$ cat config.mk
export PLATFORM = ihp-sg13g2
export DESIGN_NAME = alu
export DESIGN_NICKNAME = d
export VERILOG_FILES = /design/src/rtl/gb_pkg.sv /design/src/rtl/alu_nibble.sv /design/src/rtl/alu.sv
export SDC_FILE = /design/constraint.sdc
export NUM_CORES = 1
export LEC_CHECK = 0
export BUFFER_PORTS_ARGS = -buffer_cell sg13g2_buf_2
export CAP_MARGIN = 15
export CELL_PAD_IN_SITES_DETAIL_PLACEMENT = 1
export CELL_PAD_IN_SITES_GLOBAL_PLACEMENT = 1
export CORE_MARGIN = 30
export CORE_UTILIZATION = 50
export DETAILED_ROUTE_END_ITERATION = 8
export GPL_ROUTABILITY_DRIVEN = 0
export GPL_TIMING_DRIVEN = 1
export PLACE_DENSITY_LB_ADDON = 0.12
export SYNTH_ARGS = -nofsm -noshare
export SYNTH_HDL_FRONTEND = slang
export SYNTH_SLANG_ARGS = --single-unit
$ cat constraint.sdc
create_clock -name clk -period 2.6 [get_ports clk]
set_input_delay 0.52 -clock clk [delete_from_list [all_inputs] [get_ports clk]]
set_output_delay 0.52 -clock clk [all_outputs]
set_load 0.1 [all_outputs]
$ cat src/rtl/gb_pkg.sv
// rtl/gb_pkg.sv - shared LR35902 core definitions: ALU op codes, flag bits, ALU FSM states, DBUS selects
package gb_pkg;

  // misc = 0 group (prefix-10 ALU ops)
  localparam logic [2:0] OP_ADD  = 3'b000;
  localparam logic [2:0] OP_ADC  = 3'b001;
  localparam logic [2:0] OP_SUB  = 3'b010;
  localparam logic [2:0] OP_SBC  = 3'b011;
  localparam logic [2:0] OP_AND  = 3'b100;
  localparam logic [2:0] OP_XOR  = 3'b101;
  localparam logic [2:0] OP_OR   = 3'b110;
  localparam logic [2:0] OP_CP   = 3'b111;

  // misc = 1 group (prefix-00 column-7 ops)
  localparam logic [2:0] OP_RLCA = 3'b000;
  localparam logic [2:0] OP_RRCA = 3'b001;
  localparam logic [2:0] OP_RLA  = 3'b010;
  localparam logic [2:0] OP_RRA  = 3'b011;
  localparam logic [2:0] OP_DAA  = 3'b100;
  localparam logic [2:0] OP_CPL  = 3'b101;
  localparam logic [2:0] OP_SCF  = 3'b110;
  localparam logic [2:0] OP_CCF  = 3'b111;

  // Bit positions of the flags inside F
  localparam int FLAG_Z = 7;
  localparam int FLAG_N = 6;
  localparam int FLAG_H = 5;
  localparam int FLAG_C = 4;

  typedef enum logic [1:0] {
    ALU_IDLE = 2'b00,
    ALU_LO   = 2'b01,
    ALU_HI   = 2'b10
  } alu_state_t;

  // Register-file source mux selects
  localparam logic [1:0] DBUS_SEL_REG = 2'b00;
  localparam logic [1:0] DBUS_SEL_ALU = 2'b01;
  localparam logic [1:0] DBUS_SEL_MEM = 2'b10;
  localparam logic [1:0] DBUS_SEL_IMM = 2'b11;

  // Ops in the misc = 0 group that subtract (and therefore set N)
  function automatic logic op_is_sub(input logic [2:0] op);
    return (op == OP_SUB) || (op == OP_SBC) || (op == OP_CP);
  endfunction

endpackage

$ cat src/rtl/alu_nibble.sv
// rtl/alu_nibble.sv - combinational 4-bit adder with carry-in and carry-out
module alu_nibble (
  input  logic [3:0] a,
  input  logic [3:0] b,
  input  logic       cin,
  output logic [3:0] sum,
  output logic       cout
);

  logic [4:0] total;

  assign total = {1'b0, a} + {1'b0, b} + {4'b0000, cin};
  assign sum   = total[3:0];
  assign cout  = total[4];

endmodule

$ cat src/rtl/alu.sv
// rtl/alu.sv - two-pass nibble accumulator ALU and F register; ALU_DAA_EN enables DAA
module alu
  import gb_pkg::*;
(
  input  logic       clk,
  input  logic       rst,
  input  logic       alu_begin,
  input  logic [2:0] alu_op,
  input  logic       misc,
  input  logic [7:0] alu_dest_data,
  input  logic [7:0] alu_src_data,
  input  logic       flags_wr_en,
  input  logic [7:0] flags_in,
  output logic [7:0] alu_result,
  output logic [7:0] alu_flags,
  output logic       alu_busy,
  output logic       alu_done
);

  alu_state_t state;
  logic       begin_q;
  logic [7:0] a_l;
  logic [7:0] b_l;
  logic [2:0] op_l;
  logic       misc_l;
  logic [3:0] f_l;        // F[7:4] snapshot taken at start; f_l[0] is the carry-in
  logic [3:0] flags_q;    // live F[7:4]
  logic [3:0] lo_sum;
  logic       lo_cout;

  logic       is_sub;
  logic       use_cin;
  logic       cin_l;
  logic [7:0] b_eff;
  logic       cin_lo;
  logic [3:0] nib_a;
  logic [3:0] nib_b;
  logic       nib_cin;
  logic [3:0] nib_sum;
  logic       nib_cout;
  logic [7:0] arith_res;
  logic       h_flag;
  logic       c_flag;
  logic [7:0] res_next;
  logic [3:0] f_next;
  logic       unused_flags;

  assign unused_flags = ^flags_in[3:0];

  // Subtraction is A + ~B + ~borrow, so one adder serves both directions
  assign cin_l   = f_l[0];
  assign is_sub  = !misc_l && op_is_sub(op_l);
  assign use_cin = !misc_l && ((op_l == OP_ADC) || (op_l == OP_SBC));
  assign b_eff   = is_sub ? ~b_l : b_l;
  assign cin_lo  = is_sub ? ~(use_cin & cin_l) : (use_cin & cin_l);

  // The single nibble adder takes the low half in LO and the high half in HI
  assign nib_a   = (state == ALU_HI) ? a_l[7:4]   : a_l[3:0];
  assign nib_b   = (state == ALU_HI) ? b_eff[7:4] : b_eff[3:0];
  assign nib_cin = (state == ALU_HI) ? lo_cout    : cin_lo;

  alu_nibble u_nibble (
    .a    (nib_a),
    .b    (nib_b),
    .cin  (nib_cin),
    .sum  (nib_sum),
    .cout (nib_cout)
  );

  // A carry out of the adder means "no borrow" when subtracting
  assign arith_res = {nib_sum, lo_sum};
  assign h_flag    = is_sub ? ~lo_cout  : lo_cout;
  assign c_flag    = is_sub ? ~nib_cout : nib_cout;

`ifdef ALU_DAA_EN
  logic [7:0] daa_adj;
  logic [7:0] daa_res;
  logic       daa_c;

  // Decimal adjust uses N/H/C as they stood when the op started
  always_comb begin
    daa_adj = 8'h00;
    daa_c   = f_l[0];
    if (!f_l[2]) begin
      if (f_l[0] || (a_l > 8'h99)) begin
        daa_adj[7:4] = 4'h6;
        daa_c        = 1'b1;
      end
      if (f_l[1] || (a_l[3:0] > 4'h9)) begin
        daa_adj[3:0] = 4'h6;
      end
      daa_res = a_l + daa_adj;
    end else begin
      if (f_l[0]) begin
        daa_adj[7:4] = 4'h6;
      end
      if (f_l[1]) begin
        daa_adj[3:0] = 4'h6;
      end
      daa_res = a_l - daa_adj;
    end
  end
`endif

  // Result and flags committed at the end of the HI pass
  always_comb begin
    res_next = a_l;
    f_next   = flags_q;
    if (!misc_l) begin
      case (op_l)
        OP_ADD, OP_ADC, OP_SUB, OP_SBC: begin
          res_next = arith_res;
          f_next   = {arith_res == 8'h00, is_sub, h_flag, c_flag};
        end
        OP_CP: begin
          res_next = a_l;
          f_next   = {arith_res == 8'h00, 1'b1, h_flag, c_flag};
        end
        OP_AND: begin
          res_next = a_l & b_l;
          f_next   = {(a_l & b_l) == 8'h00, 1'b0, 1'b1, 1'b0};
        end
        OP_XOR: begin
          res_next = a_l ^ b_l;
          f_next   = {(a_l ^ b_l) == 8'h00, 1'b0, 1'b0, 1'b0};
        end
        default: begin
          res_next = a_l | b_l;
          f_next   = {(a_l | b_l) == 8'h00, 1'b0, 1'b0, 1'b0};
        end
      endcase
    end else begin
      case (op_l)
        OP_RLCA: begin
          res_next = {a_l[6:0], a_l[7]};
          f_next   = {3'b000, a_l[7]};
        end
        OP_RRCA: begin
          res_next = {a_l[0], a_l[7:1]};
          f_next   = {3'b000, a_l[0]};
        end
        OP_RLA: begin
          res_next = {a_l[6:0], cin_l};
          f_next   = {3'b000, a_l[7]};
        end
        OP_RRA: begin
          res_next = {cin_l, a_l[7:1]};
          f_next   = {3'b000, a_l[0]};
        end
        OP_DAA: begin
`ifdef ALU_DAA_EN
          res_next = daa_res;
          f_next   = {daa_res == 8'h00, f_l[2], 1'b0, daa_c};
`else
          res_next = a_l;
          f_next   = flags_q;
`endif
        end
        OP_CPL: begin
          res_next = ~a_l;
          f_next   = {flags_q[3], 1'b1, 1'b1, flags_q[0]};
        end
        OP_SCF: begin
          res_next = a_l;
          f_next   = {flags_q[3], 1'b0, 1'b0, 1'b1};
        end
        default: begin
          res_next = a_l;
          f_next   = {flags_q[3], 1'b0, 1'b0, ~cin_l};
        end
      endcase
    end
  end

  // Sequencer IDLE -> LO -> HI -> IDLE with edge-detected start and F ownership
  always_ff @(posedge clk) begin
    if (!rst) begin
      state      <= ALU_IDLE;
      begin_q    <= 1'b0;
      a_l        <= 8'h00;
      b_l        <= 8'h00;
      op_l       <= 3'b000;
      misc_l     <= 1'b0;
      f_l        <= 4'h0;
      flags_q    <= 4'h0;
      lo_sum     <= 4'h0;
      lo_cout    <= 1'b0;
      alu_result <= 8'h00;
      alu_done   <= 1'b0;
    end else begin
      begin_q  <= alu_begin;
      alu_done <= 1'b0;
      if (flags_wr_en && (state != ALU_HI)) begin
        flags_q <= flags_in[7:4];
      end
      case (state)
        ALU_IDLE: begin
          if (alu_begin && !begin_q) begin
            a_l    <= alu_dest_data;
            b_l    <= alu_src_data;
            op_l   <= alu_op;
            misc_l <= misc;
            f_l    <= flags_q;
            state  <= ALU_LO;
          end
        end
        ALU_LO: begin
          lo_sum  <= nib_sum;
          lo_cout <= nib_cout;
          state   <= ALU_HI;
        end
        ALU_HI: begin
          alu_result <= res_next;
          flags_q    <= f_next;
          alu_done   <= 1'b1;
          state      <= ALU_IDLE;
        end
        default: state <= ALU_IDLE;
      endcase
    end
  end

  assign alu_flags = {flags_q, 4'b0000};
  assign alu_busy  = (state != ALU_IDLE);

endmodule

### After elaboration in Yosys (flattened, before gate mapping)

Cells that the tools add are included.

| storage, ports and cells | value |
|---|---|
| memory bits (read-only) | 0 |
| word-level logic and storage cells | 83 |
| RAM bits | 0 |
| latch bits | 0 |
| memories kept | 0 |
| flip-flop bits (word level) | 42 |

| operators by class | value |
|---|---|
| eq/ne operators | 15 |
| multipliers | 0 |
| $add $sub $neg | 2 |
| bitwise logic cells | 10 |
| shifts and indexed selects | 0 |
| reduce and logical (&&, ||, !) cells | 24 |
| div/mod/pow operators | 0 |
| multiplexer cells | 18 |
| magnitude comparators | 0 |

Operator list:

| operator | number |
|---|---|
| 8-bit case mux with 5 select lines | 1 |
| 8-bit logical NOT | 4 |
| 8-bit case mux with 4 select lines | 1 |
| 4-bit two-way mux | 5 |
| 4-bit case mux with 5 select lines | 1 |
| 8-bit two-way mux | 2 |
| 8-bit inverter | 2 |
| 4-bit case mux with 4 select lines | 1 |
| 3-bit equality test, second input constant | 4 |
| 3-bit inequality test, second input constant | 3 |
| 8-bit bitwise AND | 1 |
| 8-bit OR | 1 |
| 8-bit XOR | 1 |
| 3-bit by 2-bit equality test with 1-bit output, second input constant | 2 |
| 4-bit by 4-bit adder with 5-bit output | 1 |
| 5-bit by 1-bit adder with 5-bit output | 1 |
| 1-bit two-way mux | 5 |
| 5-bit AND reduction | 1 |
| 1-bit logical AND | 4 |
| 2-bit inequality test, second input constant | 2 |
| 4-bit inequality test, second input constant | 1 |
| 1-bit inverter | 4 |
| 2-bit case mux with 2 select lines | 1 |
| 2-bit AND reduction | 2 |
| other kinds (13) | 18 |

### Longest topological paths before layout

Gate-level depths: netlist of the first run.

| depth | value |
|---|---|
| depth after elaboration | 13 |
| depth in mapped cells | 10 |

### Modules after synthesis

From an unflattened synthesis of the first run, not the netlist that was laid out.

| second synthesis, totals | value |
|---|---|
| cell total of the unflattened synthesis | 395 |
| area, all modules | 5,905.6 µm² |

By module, submodules not included:

| module | cells an instance | instances | sequential area each (µm²) | area an instance (µm²) |
|---|---|---|---|---|
| alu | 374 | 1 | 2,057.5 | 5,662.5 |
| alu_nibble | 21 | 1 | 0.0 | 243.1 |

### Least setup slack after synthesis of the first run

No wires, ideal clock.

| timing | value |
|---|---|
| path type | reg-to-reg |
| start | register state[1] |
| end | register alu_result[7] |
| data required time | 2.462 ns |
| arrival | 1.350 ns |
| cell stages (with the launch flop) | 9 |
| setup slack | 1.112 ns |
| path through | dfrbpq_1 -> nor2b_2 -> mux2_1 -> xnor2_1 -> or2_1 -> a221oi_1 -> xnor2_1 -> nand2b_1 -> a221oi_1 |

| between the ends | value |
|---|---|
| word-level cells in the longest chain between the ends | 6 |
| elaborated cells on any way between the ends | 8 |

RTL lines:

| element | RTL line | text |
|---|---|---|
| start, declared | alu.sv:20 | `alu_state_t state;` |
| start signal, assigned | alu.sv:178 | `state <= ALU_IDLE;` |
| start signal, assigned | alu.sv:204 | `state <= ALU_LO;` |
| start signal, assigned | alu.sv:210 | `state <= ALU_HI;` |
| 2-bit equality test * | n/a |  |
| 4-bit two-way mux (on tied branches) | alu.sv:58, alu.sv:59 |  |
| 4-bit by 4-bit adder with 5-bit output | alu_nibble.sv:12 | `assign total = {1'b0, a} + {1'b0, b} + {4'b0000, cin};` |
| 5-bit by 1-bit adder with 5-bit output | alu_nibble.sv:12 |  |
| 8-bit case mux with 4 select lines | alu.sv:110 | `case (op_l)` |
| 8-bit two-way mux | alu.sv:109 | `if (!misc_l) begin` |
| end signal, assigned | alu.sv:213 | `alu_result <= res_next;` |
| end, declared | alu.sv:14 | `output logic [7:0] alu_result,` |

Mark *: on every way between the ends. The rest lies on a longest branch, timed or not.
A chain may end at the register's enable or synchronous reset.

### Worst setup path in the final report of the first run

Ends and elaborated chain as after synthesis.

==> flow_summary.json, run 1 <==
{
  "root_buffer": "buf_4",
  "slowest_stage": "a221oi_1",
  "hold_depth": 2,
  "post-route-period-util_pct": 74.9,
  "r2r_slack_ns": 0.65,
  "utilization_pct": 57.7,
  "crit_arrival_ns": 2.04,
  "wl_metal3_mm": 5.91,
  "cts_setup_buffers": 0,
  "drt_first_pass_iters": 4,
  "drv_fanout": 0,
  "power.density_nw_per_um2": 235,
  "place_inst": 472,
  "cp_num_buf_inv": 1,
  "rsz0062_at_grt": "no",
  "overflow": 0,
  "rr_worst_depth": 9,
  "multi_input_area_um2": 3380,
  "dr_wl_metal4_um": 362,
  "clock-sinks": 42,
  "fp.dieH_um": 170,
  "antenna_cells": 0,
  "hpwl_mm": 11.3,
  "layout_min_cycle_time_ns": 1.95,
  "ir_drop_uv": 2960,
  "yosys_warnings": 1,
  "setup_viol": 0,
  "io-pin-count": 50,
  "use_metal3_pct": 10.2,
  "cts_hold_buf": 0,
  "cp_num_cells": 9,
  "regArea_um2": 2060,
  "die_x_um": 170,
  "place.port_buffers": 41,
  "antenna_left": 0,
  "worst_setup_path_start_kind": "register",
  "grt_pass1_wl_mm": 21.7,
  "cp_data_required_time_ns": 2.69,
  "tns_ns": 0,
  "fin_skew_ns": 0.00518,
  "cp_top_family": "compound AO/OA/AOI/OAI gates",
  "cts_buffers": 9,
  "grtUsagemetal4_pct": 0,
  "syn_avg_cell_area_um2": 15.2,
  "grt_use_total_pct": 6.68,
  "synth_area_leaders": "dfrbpq_1 (34%), mux2_1 (8.5%), mux4_1 (5.7%)",
  "cts_max_level": 3,
  "yosys.cell_types.count": 34,
  "fp.coreArea_um2": 11500,
  "cts_tree": "built",
  "dieArea_um2": 28800,
  "clk_path_buf_depth": 2,
  "hold_start": "alu_result[4]",
  "cp_max_fo": 7,
  "status": "complete, no violations",
  "via_per_inst": 5.99,
  "antenna_found_initial": 0,
  "hold_class": "reg2reg",
  "area_growth_syn_to_layout_pct": 10.8,
  "use_metal2_pct": 17.3,
  "vias": 2915,
  "crit_chain": "nor2b_2 -> buf_1 -> nor2_1 -> a21oi_1 -> xnor2_1 -> a221oi_1 -> xnor2_1 -> nand2b_1 -> a221oi_1",
  "wire_per_inst_um": 28.4,
  "slew_viol_final": 0,
  "yosysTopAreaCellShare_pct": 34.3,
  "leakage_nw": 281,
  "synthTopCellsByCount": "dfrbpq_1 (42), and2_1 (35), buf_1 (33)",
  "tapCellCount": 0,
  "start_util_pct": 52.1,
  "min_to": "alu_result[4]",
  "cts_resized": 0,
  "layout-drive-gt1-share_pct": 11.7,
  "drt-total-wl_mm": 13.8,
  "fin_cells": 487,
  "maxCapViolations": 0,
  "yosysSeqAreaShare_pct": 34.3,
  "rows": 28,
  "rr_startpoint": "state[1]",
  "end_kind": "register",
  "crit_type": "reg2reg",
  "grt_start_max_net_pins": 9,
  "fmax_ghz": 0.514,
  "yosysTopAreaCell": "dfrbpq_1",
  "final_nets": 515,
  "drt-initial-drc-count": 185,
  "drt-metal2-wl_mm": 7.56,
  "synth_most_common_cell": "dfrbpq_1",
  "slew_headroom_pct": 86.1,
  "worst_path_largest_cell_delay_ns": 0.32,
  "syn_inst": 396,
  "synth-seq-cells": 42,
  "clk_pin_slew_ns": 0.04,
  "grt_busiest_layer": "Metal2",
  "final-hold-violation-count": 0,
  "synth_area_um2": 6000,
  "drc_errors": 0,
  "ys.flop_type": "dfrbpq_1",
  "nFillCells": 828,
  "reg2reg_to": "alu_result[7]",
  "clk_latency_ns": 0.24,
  "grt_pass1_vias": 3093,
  "worst_pin_slew_ns": 0.350
}
registers in the layout, summed over array words and instances (netlist names):
| signal | count |
|---|---|
| misc_l | 1 |
| b_l | 8 |
| alu_result | 8 |
| f_l | 1 |
| alu_done | 1 |
| flags_q | 4 |
| lo_cout | 1 |
| op_l | 3 |
| begin_q | 1 |
| lo_sum | 4 |
| state | 2 |
| a_l | 8 |
worst max-delay path by stage:
| stage | start | end | slack, ns |
|---|---|---|---|
| 3_5_place_dp | state[1] | alu_result[7] | 0.67 |
| 2_1_floorplan | state[1] | alu_result[7] | 1.11 |
| 4_1_cts | state[1] | alu_result[7] | 0.65 |
| 6_report | state[1] | alu_result[7] | 0.65 |
| 3_3_place_gp | state[1] | alu_result[7] | 0.73 |
| 5_1_grt | state[1] | alu_result[7] | 0.48 |
power breakdown:
group | total (mW) | internal, mW | switching, mW
registers | 0.942 | 0.913 | 0.0290
clock network | 0.294 | 0.134 | 0.160
logic | 0.328 | 0.138 | 0.190
total | 1.56 | 1.19 | 0.379
per-layer routing:
metal | share of wire [%] | vias up
Metal1 | - | 1527
Metal2 | 55 | 1324
Metal3 | 43 | 64
Metal4 | 2.6 | 0
Metal5 | 0 | -
placed cells by master (no fill, tap or decap), types with 3 or more instances in the layout:
cell,n
and2_1,35
tiehi,42
or2_1,4
a22oi_1,3
mux2_1,28
nor2_1,20
buf_4,10
a21oi_1,30
mux4_1,9
nand3_1,11
nand2b_1,13
nor2b_1,15
buf_1,38
dfrbpq_1,42
xnor2_1,6
nand2_1,26
tielo,4
buf_2,41
nor4_1,8
nor3_1,7
a221oi_1,11
o21ai_1,32
xor2_1,20
inv_1,16
nor2b_2,4
worst reg2reg max path, stage by stage (launching register included):
cell      delay (ns)
dfrbpq_1        0.25
nor2b_2         0.23
buf_1           0.21
nor2_1          0.08
a21oi_1         0.13
xnor2_1         0.13
a221oi_1        0.32
xnor2_1         0.21
nand2b_1        0.12
a221oi_1        0.13
per-stage QoR:
stage,setup WS [ns],hold slack (ns),instance area [µm²],power (mW)
6_report,0.653,0.295,6650,1.56
2_1_floorplan,1.11,0.294,6320,1.21
4_1_cts,0.647,0.301,6650,1.57
3_3_place_gp,0.733,0.282,6490,1.27
3_5_place_dp,0.672,0.288,6490,1.28
5_1_grt,0.484,0.321,6650,1.63
cell families (layout without fill, tap and decap cells):
family | count (synthesis) | count (layout) | synth area share [%]
muxes | 37 | 37 | 14.2
and+or+nand+nor | 153 | 153 | 22.9
buffers and inverters | 58 | 105 | 9.16
DFF | 42 | 42 | 34.3
xor gates and xnor gates | 26 | 26 | 6.29
AOI/OAI and AO/OA | 78 | 78 | 13.0
other | 2 | 46 | 0.242
cell type report:
type                       instances  area share (%)
clock inverter                     6           0.491
clock buffer                       9            1.96
sequential                        42            30.9
timing repair buffer              80            9.95
tie                               46            5.02
multi-input combinational        294            50.8
inverter                          10           0.818
No activity file was read; power rests on OpenSTA's default activity.
==> run 2: changes to the inputs <==
--- a/config.mk
+++ b/config.mk
@@ -10,7 +10,7 @@
 export CELL_PAD_IN_SITES_DETAIL_PLACEMENT = 1
 export CELL_PAD_IN_SITES_GLOBAL_PLACEMENT = 1
 export CORE_MARGIN = 30
-export CORE_UTILIZATION = 50
+export CORE_UTILIZATION = 47
 export DETAILED_ROUTE_END_ITERATION = 8
 export GPL_ROUTABILITY_DRIVEN = 0
 export GPL_TIMING_DRIVEN = 1
==> constraint.sdc (replaced) <==
create_clock -name clk -period 1.94 [get_ports clk]
set_input_delay 0.388 -clock clk [delete_from_list [all_inputs] [get_ports clk]]
set_output_delay 0.388 -clock clk [all_outputs]
set_load 0.1 [all_outputs]
==> run 2 against run 1 <==
Net effect: worst setup slack worse by 0.51 ns; via count increased by 2.4%; combinational power increased by 35%; cell count up 1.6%; critical path type unchanged; highest routed layer unchanged.
==> flow_summary.json, run 2 (synthesized netlist as in run 1, its figures left out) <==
{
  "cts_tree": "built",
  "final_area_um2": 6710,
  "layout_commonest_cell": "buf_1",
  "fin_skew_ns": 0.00548,
  "grt_pass1_wl_mm": 21.2,
  "dp_slack_ns": 0.167,
  "cts_resized": 0,
  "fmax_ghz": 0.557,
  "end_kind": "register",
  "drt-metal2-wl_mm": 7.70,
  "grt_use_total_pct": 6.10,
  "antenna_found_initial": 0,
  "hold_class": "reg2reg",
  "fp.coreArea_um2": 12300,
  "layout-drive-gt1-share_pct": 11.5,
  "reg_top3": "a_l: 8 flops, alu_result: 8 flops, b_l: 8 flops",
  "drt-total-wl_mm": 13.9,
  "antenna_cells": 0,
  "clk_path_buf_depth": 2,
  "hold_depth": 2,
  "maxCapViolations": 0,
  "slew_headroom_pct": 86.0,
  "rr_startpoint": "state[1]",
  "power.density_nw_per_um2": 314,
  "crit_chain": "nor2b_2 -> buf_1 -> buf_1 -> and2_1 -> and3_2 -> nor2_1 -> o21ai_1 -> or4_1 -> a21o_1 -> nand3b_1",
  "hold_start": "alu_result[4]",
  "slew_viol_final": 0,
  "nFillCells": 880,
  "worst_path_largest_cell_delay_ns": 0.24,
  "finalPower_mw": 2.11,
  "place.port_buffers": 41,
  "crit_arrival_ns": 1.91,
  "crit_type": "reg2reg",
  "io-pin-count": 50,
  "setup_viol": 0,
  "grt_start_max_net_pins": 9,
  "ir_drop_uv": 5510,
  "final_nets": 523,
  "leakage_nw": 329,
  "worst_setup_path_start_kind": "register",
  "cts_hold_buf": 0,
  "wl_metal3_mm": 5.93,
  "overflow": 0,
  "vias": 2986,
  "status": "complete, no violations",
  "dr.max_layer_used": "Metal4",
  "start_util_pct": 48.8,
  "drt-initial-drc-count": 161,
  "cts_max_level": 3,
  "tapCellCount": 0,
  "via_per_inst": 6.03,
  "wire_per_inst_um": 28.1,
  "fin_ws_ns": 0.144,
  "worst_pin_slew_ns": 0.352,
  "cp_max_fo": 7,
  "cts_buffers": 9,
  "post-route-period-util_pct": 92.6,
  "mostFrequentLayoutCells": "buf_1 (46), dfrbpq_1 (42), tiehi (42), buf_2 (42), and2_1 (35)",
  "cpMostUsedCell": "buf_1",
  "area_growth_syn_to_layout_pct": 11.7,
  "drv_fanout": 0,
  "clock-sinks": 42,
  "layout_min_cycle_time_ns": 1.80,
  "die_x_um": 173,
  "rr_worst_depth": 10,
  "rows": 29,
  "r2r_slack_ns": 0.14,
  "tns_ns": 0,
  "dieArea_um2": 29900,
  "rsz0062_at_grt": "no",
  "clk_latency_ns": 0.23,
  "cp_data_required_time_ns": 2.06,
  "min_to": "alu_result[4]",
  "clk_pin_slew_ns": 0.05,
  "cts_setup_buffers": 0,
  "grt_pass1_vias": 3043,
  "placed_cell_area_um2": 6540,
  "dr_wl_metal4_um": 287,
  "drc_errors": 0,
  "antenna_left": 0,
  "utilization_pct": 54.5,
  "reg2reg_to": "flags_q[0]",
  "final-hold-violation-count": 0,
  "root_buffer": "buf_4",
  "fp.dieH_um": 173,
  "slowest_stage": "dfrbpq_1",
  "drt_first_pass_iters": 4,
  "hpwl_mm": 11.4
}
-- run 2: layer usage --
layer	global-route usage, %	vias up
Metal4	0.0873	0
Metal1	-	1546
Metal3	9.21	67
Metal2	15.8	1373
Metal5	0	-
-- run 2: how the worst max path moves through the flow --
stage / startpoint / to / slack (ns) / cells past startpoint
finish: state[1] / flags_q[0] / 0.14 / 10
global route: state[1] / alu_result[7] / 0.009 / 8
floorplan: state[1] / alu_result[7] / 0.45 / 8
global placement: state[1] / alu_result[7] / 0.17 / 8
detailed placement: state[1] / alu_result[7] / 0.17 / 8
CTS: state[1] / alu_result[7] / 0.11 / 8
-- run 2: through the flow --
stage,instances,hold WS [ns]
after floorplan,440,0.294
after global placement,480,0.282
after detailed placement,480,0.289
after CTS,495,0.296
after global routing,495,0.285
final,495,0.295
-- run 2: report_power, final --
| group | switching (mW) | internal (mW) | total [mW] |
|---|---|---|---|
| clock network | 0.222 | 0.180 | 0.402 |
| registers | 0.0358 | 1.22 | 1.26 |
| logic | 0.257 | 0.187 | 0.444 |
| total | 0.515 | 1.59 | 2.11 |
-- run 2: cell type report --
class / count / area [µm²] / share of cell area [%]
Clock buffer: 9 / 131 / 1.95
Clock inverter: 6 / 32.7 / 0.487
Inverter: 10 / 54.4 / 0.812
Multi-Input combinational cell: 294 / 3380 / 50.4
Sequential cell: 42 / 2060 / 30.7
Tie cell: 46 / 334 / 4.98
Timing Repair Buffer: 88 / 715 / 10.7
-- run 2: critical path: cells and delay by family (launching register included) --
kind	cells	cell delay, ns
buffers and inverters	2	0.40
AOI/OAI and AO/OA	2	0.25
DFF	1	0.24
and+or+nand+nor	6	0.79
==> run 3: changes to the inputs <==
--- a/config.mk
+++ b/config.mk
@@ -5,12 +5,13 @@
 export SDC_FILE = /design/constraint.sdc
 export NUM_CORES = 1
 export LEC_CHECK = 0
+export ABC_AREA = 1
 export BUFFER_PORTS_ARGS = -buffer_cell sg13g2_buf_2
-export CAP_MARGIN = 15
+export CAP_MARGIN = 20
 export CELL_PAD_IN_SITES_DETAIL_PLACEMENT = 1
 export CELL_PAD_IN_SITES_GLOBAL_PLACEMENT = 1
 export CORE_MARGIN = 30
-export CORE_UTILIZATION = 47
+export CORE_UTILIZATION = 44
 export DETAILED_ROUTE_END_ITERATION = 8
 export GPL_ROUTABILITY_DRIVEN = 0
 export GPL_TIMING_DRIVEN = 1
==> run 3 against run 2 <==
Net effect: register-to-register slack hardly changed; largest power group unchanged; fmax rose by 0.56%; die area shrank 4.2%; clock power barely moved; critical path type unchanged.
==> flow_summary.json, run 3 <==
{
  "grtUsagemetal4_pct": 0.0157,
  "nFillCells": 890,
  "hpwl_mm": 11.5,
  "synth_xor_area_share_pct": 2.76,
  "vias": 3027,
  "rr_startpoint": "state[0]",
  "drt_first_pass_iters": 4,
  "ir_drop_uv": 4700,
  "rsz0062_at_grt": "no",
  "synthSimpleGateAreaFrac_pct": 23.6,
  "overflow": 0,
  "crit_type": "reg2reg",
  "leakage_nw": 304,
  "final-hold-violation-count": 0,
  "reg2reg_to": "alu_result[6]",
  "grt_busiest_layer": "Metal2",
  "place.port_buffers": 41,
  "layout_commonest_cell": "inv_1",
  "end_kind": "register",
  "rr_worst_depth": 13,
  "crit_arrival_ns": 1.90,
  "placed_cell_area_um2": 5960,
  "final_area_um2": 6170,
  "hold_class": "in2reg",
  "regArea_um2": 2060,
  "hold_depth": 3,
  "synth_area_um2": 5260,
  "rows": 28,
  "layout-drive-gt1-share_pct": 14.1,
  "antenna_cells": 0,
  "slew_headroom_pct": 88.2,
  "use_metal2_pct": 16.1,
  "layout_min_cycle_time_ns": 1.79,
  "synth_area_leaders": "dfrbpq_1 (39%), o21ai_1 (10%), nand2_1 (8.0%)",
  "synth-seq-cells": 42,
  "yosysTopAreaCellShare_pct": 39.1,
  "clk_latency_ns": 0.24,
  "tns_ns": 0,
  "tapCellCount": 0,
  "drt-initial-drc-count": 178,
  "post-route-period-util_pct": 92.1,
  "power.density_nw_per_um2": 349,
  "synth_mux_area_share_pct": 0,
  "syn_inst": 412,
  "cts_tree": "built",
  "fin_skew_ns": 0.00930,
  "wire_per_inst_um": 26.5,
  "area_growth_syn_to_layout_pct": 17.4,
  "fmax_ghz": 0.560,
  "synth_compound_area_share_pct": 24.4,
  "start_util_pct": 45.6,
  "syn_avg_cell_area_um2": 12.8,
  "die_x_um": 169,
  "cp_max_fo": 8,
  "setup_viol": 0,
  "yosysSeqAreaShare_pct": 39.1,
  "cts_hold_buf": 0,
  "yosys_warnings": 1,
  "yosysTopAreaCell": "dfrbpq_1",
  "final_nets": 552,
  "status": "complete, no violations",
  "antenna_left": 0,
  "synthTopCellsByCount": "o21ai_1 (59), nand2_1 (58), inv_1 (56)",
  "multi_input_area_um2": 2670,
  "worst_setup_path_start_kind": "register",
  "io-pin-count": 50,
  "grt_pass1_vias": 3159,
  "ys.flop_type": "dfrbpq_1",
  "synth_most_common_cell": "o21ai_1",
  "via_per_inst": 5.78,
  "grt_use_total_pct": 6.58,
  "drt-total-wl_mm": 13.9,
  "r2r_slack_ns": 0.15,
  "dieArea_um2": 28700,
  "fp.coreArea_um2": 11500,
  "clk_pin_slew_ns": 0.05,
  "yosys.cell_types.count": 29,
  "cp_data_required_time_ns": 2.05,
  "fp.dieH_um": 169,
  "reg_top3": "a_l: 8 flops, alu_result: 8 flops, b_l: 8 flops",
  "use_metal3_pct": 10.7,
  "clock-sinks": 42,
  "synth_comb_area_leader": "compound AO/OA/AOI/OAI gates",
  "drv_fanout": 0,
  "min_to": "begin_q",
  "antenna_found_initial": 0,
  "maxCapViolations": 0,
  "mostFrequentLayoutCells": "inv_1 (62), o21ai_1 (59), nand2_1 (58)",
  "cts_max_level": 3,
  "grt_pass1_wl_mm": 21.0,
  "root_buffer": "buf_4",
  "grt_start_max_net_pins": 9,
  "drc_errors": 0,
  "cts_buffers": 9,
  "clk_path_buf_depth": 2,
  "worst_pin_slew_ns": 0.296,
  "hold_start": "alu_begin",
  "slew_viol_final": 0
}
[run 3: per-layer routing]
metal   part of all wire (%)  up-vias  wire (µm)
Metal1                     -     1596          -
Metal2                    51     1363       7090
Metal3                    45       66       6230
Metal4                   4.0        2        554
Metal5                  0.14        -         19
[run 3: worst max path at each step]
stage | start | end
final | state[0] | alu_result[6]
after global routing | state[1] | alu_result[6]
after CTS | state[0] | alu_result[6]
after detailed placement | state[0] | alu_result[6]
after global placement | state[0] | alu_result[6]
after floorplan | op_l[2] | flags_q[3]
[run 3: logic make-up (layout without fill, tap and decap cells)]
family | count (synthesis) | count (layout)
buf+inv | 80 | 148
compound gates | 128 | 128
simple gates | 150 | 150
other cells | 2 | 46
flops | 42 | 42
xor+xnor | 10 | 10
[run 3: repair_timing]
action | in CTS | in global routing
setup buffers | 0 | 6
resized for setup | 0 | 1
endpoints found under the setup margin | 0 | 4
[run 3: worst max-delay path, cell delays in order, from the launching register on]
cell and delay, ns:
dfrbpq_1 0.23, inv_4 0.06, nand2_2 0.07, buf_2 0.14, nand2_1 0.07, nor2_1 0.08, nand2_1 0.09, nand2_1 0.08
a21oi_2 0.09, o21ai_1 0.17, xnor2_1 0.17, o21ai_1 0.20, nand3_1 0.12, a21oi_1 0.08
[run 3: final cells by class]
class | count | area share, %
multi-input combinational | 288 | 43.2
sequential | 42 | 33.3
timing repair buffer | 74 | 10.0
tie | 46 | 5.41
inverter | 59 | 5.35
clock buffer | 9 | 2.12
clock inverter | 6 | 0.529
[run 3: per-stage QoR]
stage | hold WS, ns | power, mW | utilization (%) | instances | setup slack [ns]
CTS | 0.294 | 2.16 | 53.1 | 518 | 0.140
detailed placement | 0.297 | 1.76 | 51.7 | 503 | 0.159
finish | 0.300 | 2.15 | 53.5 | 524 | 0.154
global placement | 0.296 | 1.74 | 51.7 | 503 | 0.278
global route | 0.287 | 2.26 | 53.5 | 524 | 0.00275
floorplan | 0.286 | 1.62 | - | 456 | 0.545
[run 3: report_power, final]
group	internal [mW]	switching [mW]	total, mW
registers	1.24	0.0452	1.28
logic	0.147	0.322	0.469
clock network	0.180	0.222	0.402
